[src/rtl/fse_lms_pkg.sv]
// Shared definitions for the fractionally spaced equalizer and its LMS adaptation engine.
// Holds the pipeline alignment, slicer scaling, FSM encodings and tap packing helper.
package fse_lms_pkg;

    // FIR output y(t) lags the input sample feeding tap 0 by this many clocks
    localparam int LAT = 2;

    localparam logic [1:0] ST_FILL   = 2'd0;
    localparam logic [1:0] ST_ADAPT  = 2'd1;
    localparam logic [1:0] ST_FREEZE = 2'd2;

    // +1.0 in a fixed-point format with nbf fractional bits; -1.0 is its negation
    function automatic int slicer_one(input int nbf);
        return 1 << nbf;
    endfunction

    // MSB index of tap i in a packed coefficient bus of nb-bit taps
    function automatic int tap_hi(input int i, input int nb);
        return nb * (i + 1) - 1;
    endfunction

endpackage

[src/rtl/lms_tap_acc.sv]
// One LMS tap: acc <= sat(acc + ((e*regressor) <<< ALIGN) >>> shift) when upd is high.
// Registered output, one cycle from upd to coeff; no backpressure.
module lms_tap_acc #(
    parameter int NBe     = 9,
    parameter int NBx     = 8,
    parameter int NBacc   = 16,
    parameter int NBcoeff = 7,
    parameter int ALIGN   = 4,
    parameter int NBsh    = 4
) (
    input  logic                      clk,
    input  logic                      reset,
    input  logic signed [NBe-1:0]     e,
    input  logic signed [NBx-1:0]     regressor,
    input  logic        [NBsh-1:0]    shift,
    input  logic                      upd,
    input  logic        [NBacc-1:0]   init,
    output logic        [NBcoeff-1:0] coeff
);

    localparam int PW = NBe + NBx;
    localparam int AW = PW + ALIGN;
    // one guard bit above the wider of term and acc so the sum can never wrap
    localparam int SW = ((AW > NBacc) ? AW : NBacc) + 1;

    localparam logic signed [SW-1:0] ACC_MAX = {{(SW-NBacc+1){1'b0}}, {(NBacc-1){1'b1}}};
    localparam logic signed [SW-1:0] ACC_MIN = {{(SW-NBacc+1){1'b1}}, {(NBacc-1){1'b0}}};

    logic signed [NBacc-1:0] acc;
    logic signed [PW-1:0]    prod;
    logic signed [AW-1:0]    term;
    logic signed [SW-1:0]    sum;

    always_comb begin
        prod = PW'(e) * PW'(regressor);
        term = (AW'(prod) <<< ALIGN) >>> shift;
        sum  = SW'(acc) + SW'(term);
    end

    always_ff @(posedge clk) begin
        if (!reset) begin
            acc <= init;
        end else if (upd) begin
            if (sum > ACC_MAX) begin
                acc <= ACC_MAX[NBacc-1:0];
            end else if (sum < ACC_MIN) begin
                acc <= ACC_MIN[NBacc-1:0];
            end else begin
                acc <= sum[NBacc-1:0];
            end
        end
    end

    assign coeff = acc[NBacc-1 -: NBcoeff];

endmodule

[src/rtl/lms_coeff_update.sv]
// Decision-directed PAM2 LMS engine: one update per symbol (every second clock) over Ncoeff taps.
// coeff and err are registered one edge after the symbol cycle; enable low freezes taps, no backpressure.
module lms_coeff_update
    import fse_lms_pkg::*;
#(
    parameter int NBin     = 8,
    parameter int NBFin    = 5,
    parameter int NBy      = 8,
    parameter int NBFy     = 5,
    parameter int Ncoeff   = 9,
    parameter int NBcoeff  = 7,
    parameter int NBFcoeff = 5,
    parameter int NBacc    = 16,
    parameter int NBFacc   = 14,
    parameter int MU_SHIFT = 4
) (
    input  logic                        clk,
    input  logic                        reset,
    input  logic signed [NBin-1:0]      x,
    input  logic signed [NBy-1:0]       y,
    input  logic                        enable,
    input  logic        [1:0]           mu_sel,
    input  logic                        phase_sel,
    output logic [Ncoeff*NBcoeff-1:0]   coeff,
    output logic signed [NBy:0]         err,
    output logic                        adapting
);

    if (NBacc - NBFacc != NBcoeff - NBFcoeff) begin : g_bad_fmt
        $error("accumulator and coefficient integer widths differ");
    end

    // dline[k] holds x(t-1-k), so tap m's regressor x(t-LAT-m) sits at dline[LAT+m-1]
    localparam int NDL   = Ncoeff + LAT - 1;
    localparam int FILL  = Ncoeff + LAT;
    localparam int CW    = $clog2(FILL + 1);
    localparam int ALIGN = NBFacc - NBFy - NBFin;
    localparam int ONE_Y = slicer_one(NBFy);
    localparam int ONE_A = slicer_one(NBFacc);

    localparam logic signed [NBy:0] D_POS = (NBy+1)'(ONE_Y);
    localparam logic signed [NBy:0] D_NEG = -D_POS;

    logic signed [NBin-1:0] dline [NDL];
    logic                   phase;
    logic [1:0]             state;
    logic [CW-1:0]          fill_cnt;
    logic                   sym;
    logic                   upd;
    logic signed [NBy:0]    y_ext;
    logic signed [NBy:0]    d;
    logic signed [NBy:0]    e;
    logic [3:0]             shift;

    assign sym   = (phase == phase_sel);
    assign upd   = (state == ST_ADAPT) && sym && enable;
    assign y_ext = {y[NBy-1], y};
    assign d     = y[NBy-1] ? D_NEG : D_POS;
    assign e     = d - y_ext;
    assign shift = 4'(MU_SHIFT) + 4'(mu_sel);

    assign adapting = (state == ST_ADAPT);

    always_ff @(posedge clk) begin
        if (!reset) begin
            phase    <= 1'b0;
            state    <= ST_FILL;
            fill_cnt <= '0;
            err      <= '0;
            for (int i = 0; i < NDL; i++) begin
                dline[i] <= '0;
            end
        end else begin
            phase    <= ~phase;
            dline[0] <= x;
            for (int i = 1; i < NDL; i++) begin
                dline[i] <= dline[i-1];
            end

            case (state)
                ST_FILL: begin
                    if (fill_cnt == CW'(FILL - 1)) begin
                        state <= enable ? ST_ADAPT : ST_FREEZE;
                    end else begin
                        fill_cnt <= fill_cnt + 1'b1;
                    end
                end
                ST_ADAPT: begin
                    if (!enable) begin
                        state <= ST_FREEZE;
                    end
                end
                ST_FREEZE: begin
                    if (enable) begin
                        state <= ST_ADAPT;
                    end
                end
                default: state <= ST_FILL;
            endcase

            // err stays at its reset value of 0 throughout FILL
            if (state != ST_FILL && sym) begin
                err <= e;
            end
        end
    end

    for (genvar m = 0; m < Ncoeff; m++) begin : g_tap
        localparam logic [NBacc-1:0] INIT = (m == Ncoeff / 2) ? NBacc'(ONE_A) : '0;

        lms_tap_acc #(
            .NBe     (NBy + 1),
            .NBx     (NBin),
            .NBacc   (NBacc),
            .NBcoeff (NBcoeff),
            .ALIGN   (ALIGN),
            .NBsh    (4)
        ) u_tap (
            .clk       (clk),
            .reset     (reset),
            .e         (e),
            .regressor (dline[LAT + m - 1]),
            .shift     (shift),
            .upd       (upd),
            .init      (INIT),
            .coeff     (coeff[tap_hi(m, NBcoeff) -: NBcoeff])
        );
    end

endmodule

[config.mk]
export PLATFORM = ihp-sg13g2
export DESIGN_NAME = lms_coeff_update
export DESIGN_NICKNAME = d
export VERILOG_FILES = /design/src/rtl/fse_lms_pkg.sv /design/src/rtl/lms_tap_acc.sv /design/src/rtl/lms_coeff_update.sv
export SDC_FILE = /design/constraint.sdc
export NUM_CORES = 2
export LEC_CHECK = 0
export BUFFER_PORTS_ARGS = -buffer_cell sg13g2_buf_4
export CAP_MARGIN = 20
export CELL_PAD_IN_SITES_DETAIL_PLACEMENT = 1
export CELL_PAD_IN_SITES_GLOBAL_PLACEMENT = 1
export CORE_MARGIN = 24
export CORE_UTILIZATION = 50
export DETAILED_ROUTE_END_ITERATION = 8
export HOLD_SLACK_MARGIN = 0.12
export MAX_ROUTING_LAYER = Metal4
export PLACE_DENSITY_LB_ADDON = 0.25
export RECOVER_POWER = 25
export REMOVE_ABC_BUFFERS = 1
export SETUP_SLACK_MARGIN = 0.02
export SKIP_CTS_REPAIR_TIMING = 1
export SLEW_MARGIN = 15
export SYNTH_ARGS = -nofsm -noshare
export SYNTH_HDL_FRONTEND = slang
export SYNTH_HIERARCHICAL = 1
export SYNTH_SLANG_ARGS = --single-unit
export TNS_END_PERCENT = 1
[constraint.sdc]
create_clock -name clk -period 17.65 [get_ports clk]
set_input_delay 1.765 -clock clk [delete_from_list [all_inputs] [get_ports clk]]
set_output_delay 1.765 -clock clk [all_outputs]
set_load 0.02 [all_outputs]
; Yosys cells after proc, flatten, opt, wreduce, memory -nomap -nowiden
; Memory sizes are Yosys's and may differ from the RTL's.
; Index checks and enable logic that the tools add are counted.
[word_totals]
register_bits = 160
ram_bits = 80
in_bits = 22
out_inout_bits = 73
mem_count = 1
[memory_table]
columns = name, words, width, rd, rd_clocked_by_memory_dff, write_ports, line
row1 = dline, 10, 8, 10, 0, 10, lms_coeff_update.sv:44  ; logic signed [NBin-1:0] dline [NDL];
[op_classes]
add_sub_neg = 12
mul = 9
order_cmp = 18
eq_ne = 7
shift = 9
mux = 36
bitwise = 12
n_reduce_logical = 7
[ops]
columns = op, count
row1 = $mux W16, 18
row2 = $add A16 B21 Y22, 9
row3 = $gt A22 B16 Y1 const B, 9
row4 = $lt A22 B16 Y1 const B, 9
row5 = $sshr A21 B4 Y21, 9
row6 = $mul A9 B8 Y17, 9
row7 = $mux W8, 10
row8 = $or A1 B1 Y1, 10
row9 = $mux W9, 1
row10 = $sub A9 B8 Y9, 1
row11 = $mux W2, 4
row12 = $ne A2 B2 Y1 const B, 3
row13 = $pmux W2 S3, 1
row14 = $add A3 B2 Y4 const A, 1
row15 = $add A4 B1 Y4 const B, 1
row16 = $eq A4 B4 Y1 const B, 1
row17 = $logic_and A1 B1 Y1, 3
row18 = $reduce_and A3 Y1, 1
row19 = $eq A2 B1 Y1 const B, 1
row20 = $eq A2 B2 Y1 const B, 1
row21 = $logic_not A2 Y1, 1
row22 = $mux W1, 2
row23 = $not A1 Y1, 2
row24 = $reduce_and A2 Y1, 1
row25 = 2 further kinds, 2

; Logic depth before layout (Yosys ltp)
[depth]
depth_word = 8
ltp_mapped = 45

; Hierarchy
; Netlist, hierarchy kept.
[modules_own_cells]
columns = mod, n_inst, cells_per_inst, area_each_um2, seq_area_each_um2
row1 = lms_tap_acc, 9, 1310, 14080.0, 783.8
row2 = lms_coeff_update, 1, 260, 6270.6, 4653.9

; Least setup slack after synthesis
; No wires, ideal clock.
[synth_timing]
kind = input-to-reg
from = input port y[0]
to = register g_tap[0].u_tap.acc[0]
setup_ns = 0.123
arrival_time_ns = 6.973
t_required_ns = 17.527
path_slack_ns = 10.554
cell_stages = 38
cell_sequence = nor2_1 -> xnor2_1 -> buf_4 -> buf_2 -> nand2_1 -> o21ai_1 -> xor2_1 -> xor2_1 -> xor2_1 -> nand2b_1 -> a221oi_1 -> a221oi_1 -> and2_1 -> buf_2 -> o21ai_1 -> mux2_1 -> nor4_1 -> nor2_2 -> [2 not listed] -> a21oi_2 -> a221oi_1 -> o21ai_1 -> a21oi_2 -> nor4_1 -> nor4_2 -> a21oi_2 -> a221oi_1 -> nor3_1 -> buf_4 -> xnor2_1 -> nor4_1 -> a221oi_1 -> o21ai_1 -> buf_4 -> buf_8 -> nand3b_1 -> a21oi_1
[synth_via]
elab_chain_len = 7
word_cells_on_any_way = 8
[synth_rtl]
columns = element, line
row1 = from (decl), lms_coeff_update.sv:20  ; input logic signed [NBy-1:0] y,
row2 = $sub A9 B8 Y9 *, lms_coeff_update.sv:59  ; assign e = d - y_ext;
row3 = net e[2], lms_coeff_update.sv:52  ; logic signed [NBy:0] e;
row4 = $mul A9 B8 Y17 *, lms_tap_acc.sv:35  ; prod = PW'(e) * PW'(regressor);
row5 = $sshr A21 B4 Y21 *, lms_tap_acc.sv:36  ; term = (AW'(prod) <<< ALIGN) >>> shift;
row6 = $add A16 B21 Y22 *, lms_tap_acc.sv:37  ; sum = SW'(acc) + SW'(term);
row7 = $lt A22 B16 Y1, lms_tap_acc.sv:46  ; end else if (sum < ACC_MIN) begin
row8 = $mux W16, lms_tap_acc.sv:46
row9 = $mux W16 *, lms_tap_acc.sv:44  ; if (sum > ACC_MAX) begin
row10 = to (signal assigned), lms_tap_acc.sv:45  ; acc <= ACC_MAX[NBacc-1:0];
row11 = to (signal assigned), lms_tap_acc.sv:47  ; acc <= ACC_MIN[NBacc-1:0];
row12 = to (signal assigned), lms_tap_acc.sv:49  ; acc <= sum[NBacc-1:0];
row13 = to (decl), lms_tap_acc.sv:29  ; logic signed [NBacc-1:0] acc;
; Mark *: on every way through the listed nets, which the timed path passes. The rest lies on a longest branch.
; A chain may end at the register's enable or synchronous reset.

; Worst setup path after layout
[layout_timing]
from = input port y[0]
to = register g_tap[3].u_tap.acc[9]
[layout_via]
elab_chain_len = 7
word_cells_on_any_way = 8
[layout_rtl]
columns = element, line
row1 = $sub A9 B8 Y9 *, lms_coeff_update.sv:59
row2 = net e[6], lms_coeff_update.sv:52
row3 = $mul A9 B8 Y17 *, lms_tap_acc.sv:35
row4 = $sshr A21 B4 Y21 *, lms_tap_acc.sv:36
row5 = $add A16 B21 Y22 *, lms_tap_acc.sv:37
row6 = $lt A22 B16 Y1, lms_tap_acc.sv:46
row7 = $mux W16, lms_tap_acc.sv:46
row8 = $mux W16 *, lms_tap_acc.sv:44
row9 = to (signal assigned), lms_tap_acc.sv:45
row10 = to (signal assigned), lms_tap_acc.sv:47
row11 = to (signal assigned), lms_tap_acc.sv:49
row12 = to (decl), lms_tap_acc.sv:29
; Marks and branches as above.

==> results.sh <==
export IMPL_finalCriticalPeriod_ns=9.926
export IMPL_ys_ff_latch=239
export IMPL_r2r_start="dline[0][53]$_SDFF_PN0_"
export IMPL_intPower_uw=1471
export IMPL_ys_warn_count=13
export IMPL_timing_final_crit_share_pct=56.24
export IMPL_rsz0062_at_grt="false"
export IMPL_antenna_found_initial=0
export IMPL_power_density_nw_per_um2=17.85
export IMPL_synth_flop_cell="dfrbpq_1"
export IMPL_seq_power_share_pct=33.7
export IMPL_grt_max_degree=19
export IMPL_vias=82640
export IMPL_setup_violations=0
export IMPL_peakVddDrop_mv=1.703
export IMPL_slew_violations=0
export IMPL_tightest_slew_ns=0.6631
export IMPL_portBuffers=94
export IMPL_fmax_ghz=0.1007
export IMPL_cts_tree="built"
export IMPL_fp_coreArea_sq_um=263100
export IMPL_status="complete, no violations"
export IMPL_boundaryPins=95
export IMPL_maxCapViolations=0
export IMPL_critical_path_slowest_cell="o21ai_1"
export IMPL_report_final_hold_viol_count=0
export IMPL_cpMostUsedCell="buf_1"
export IMPL_wl_metal3_um=134900
export IMPL_drtAntennaViolNets=0
export IMPL_metal4_length_um=14150
export IMPL_tns_ns=0
export IMPL_dr_pass1_iters=6
export IMPL_initial_utilization_pct=50.56
export IMPL_hold_path_class="reg -> reg"
export IMPL_cellLeakagePower_uw=7.295
export IMPL_drv_fanout=0
export IMPL_yosysSeqAreaShare_pct=8.804
export IMPL_wl_um=324100
export IMPL_gp_congestion=0.6075
export IMPL_grt_pass1_wl_um=519300
export IMPL_netlist_area_sq_um=133000
export IMPL_synth_area_leaders="xnor2_1 (11%), o21ai_1 (9.3%), dfrbpq_1 (8.8%)"
export IMPL_htreeDepth=3
export IMPL_final_layout_size_suffix_gt1_share_pct=2.679
export IMPL_end_kind="flip-flop"
export IMPL_dpl_hpwl_um=266500
export IMPL_startpoint="y[0]"
export IMPL_yosys_area_top_type="xnor2_1"
export IMPL_max_stage_delay_ns=0.50
export IMPL_clkSlewWorstSetupHoldPaths_ns=0.02
export IMPL_crit_path_start_kind="primary input"
export IMPL_p_sw_share_pct=37.18
export IMPL_clk_path_buf_depth=3
export IMPL_grt_use_total_pct=17.35
export IMPL_comb_power_share_pct=42.4
export IMPL_finalPower_uw=2354
export IMPL_crit_fanout=8
export IMPL_metal2Wirelength_um=175100
export IMPL_wire_per_inst_um=26.39
export IMPL_max_slew_margin_pct=73.55
export IMPL_synth_top_area_share_pct=11.30
export IMPL_cts_sink_count=239
export IMPL_drtIter0Drc=5163
export IMPL_n_antenna_cell=0
export IMPL_p_sw_uw=875.1
export IMPL_viasPerCell=6.728
export IMPL_cts_inserted_buffers=40
export IMPL_die_w_um=563.8
export IMPL_synthCells=12050
export IMPL_clock_power_share_pct=23.9
export IMPL_die_y_um=563.8
export IMPL_tap_cells=0
export IMPL_overflow=0
export IMPL_syn_avg_cell_area_sq_um=11.04
export IMPL_final_nets=12300
export IMPL_syn2layout_area_growth_pct=-0.8388
export IMPL_ys_types=39
export IMPL_hold_start="dline[0][3]$_SDFF_PN0_"
export IMPL_fp_row_count=135
export IMPL_grt_pass1_vias=81220
export IMPL_path_class="in -> reg"
export IMPL_die_area_sq_um=317800
export IMPL_clockRootBuffer="buf_16"
export IMPL_crit_required_ns=17.82
export IMPL_nFillCells=21090
export IMPL_worstSkewPairLatency_ns=0.32
export IMPL_post_route_drc_count=0
export IMPL_fin_skew_ns=0.01909
export IMPL_cp_arrival_ns=10.10
[layer usage]
layer / track usage [%] / part of all wire (%)
Metal5: - / 0
Metal4: 0.3405 / 4.4
Metal3: 18.80 / 42
Metal2: 32.56 / 54
[flip-flops by register name, indices dropped and copies added, names as in the netlist]
| name | cells |
|---|---|
| dline | 80 |
| err | 8 |
| fill_cnt | 4 |
| g_tap.u_tap/acc | 144 |
| phase | 1 |
| state | 2 |
[power groups by stage]
stage	clock (uW)	combinational, uW	sequential (uW)
floorplan	0	760	802
global placement	0	938	798
detailed placement	0	981	800
CTS	565	987	795
global route	592	1100	798
finish	562	998	794
[path summary, 6_finish.rpt]
path / to / slack [ns] / depth (start not counted)
max: g_tap[3].u_tap/acc[9]$_DFFE_PP_ / 7.72 / 43
min: dline[0][11]$_SDFF_PN0_ / 0.26 / 1
max reg2reg: g_tap[5].u_tap/acc[5]$_DFFE_PP_ / 10.91 / 34
min reg2reg: dline[0][11]$_SDFF_PN0_ / 0.26 / 1
[cell usage in the layout, fill, tap and decap left out, drive strengths merged, types with 239 or more instances in the layout]
master,n
nand2,1409
o21ai,1363
nor2,1058
xnor2,1035
a21oi,966
buf,960
inv,504
and2,469
nand2b,465
a22oi,378
a21o,361
xor2,353
nand3,335
nor3,317
a221oi,315
mux2,265
tiehi,249
dfrbpq,239
[synthesized netlist by cell type, drive strengths merged (335+ instances only)]
master	instances
nand2	1409
nor2	1058
nand3	335
xor2	353
a21oi	966
and2	469
a21o	361
inv	501
o21ai	1363
a22oi	378
buf	1121
xnor2	1035
nand2b	465
[worst max-delay path, delay by kind of cell]
kind,cells,cell delay [ns]
AO/OA/AOI/OAI,19,3.01
AND/OR/NAND/NOR,10,2.02
buffers and inverters,9,1.96
XOR/XNOR,4,1.09
multiplexers,1,0.23
[cells by family after synthesis]
kind of cell / share of synthesized area (%)
simple gates: 33.73
flops: 8.804
compound gates: 26.22
other cells: 0.06003
xor+xnor: 15.15
buf+inv: 11.62
mux: 4.405
[per-stage QoR]
step                area, sq um  setup slack [ns]  hold WS [ns]  std cells  util [%]
finish                   131900             7.724        0.2593      12280     50.13
global placement         130400             7.943        0.2472      12240     49.59
CTS                      132400             7.950        0.2592      12280     50.31
floorplan                123100             3.200        0.2382      11320         -
detailed placement       130400             7.548        0.2526      12240     49.59
global route             131900             7.128        0.2631      12280     50.13
[final cells by class]
type | instances | area [sq um] | share of cell area [%]
clock buffers | 42 | 1883 | 1.428
clock inverters | 3 | 21.77 | 0.01651
inverters | 501 | 2727 | 2.068
multi-input cells | 10180 | 105800 | 80.19
flip-flops and latches | 239 | 11710 | 8.877
tie cells | 401 | 2910 | 2.207
repair buffers | 918 | 6880 | 5.217
No activity file was read; power rests on OpenSTA's default activity.
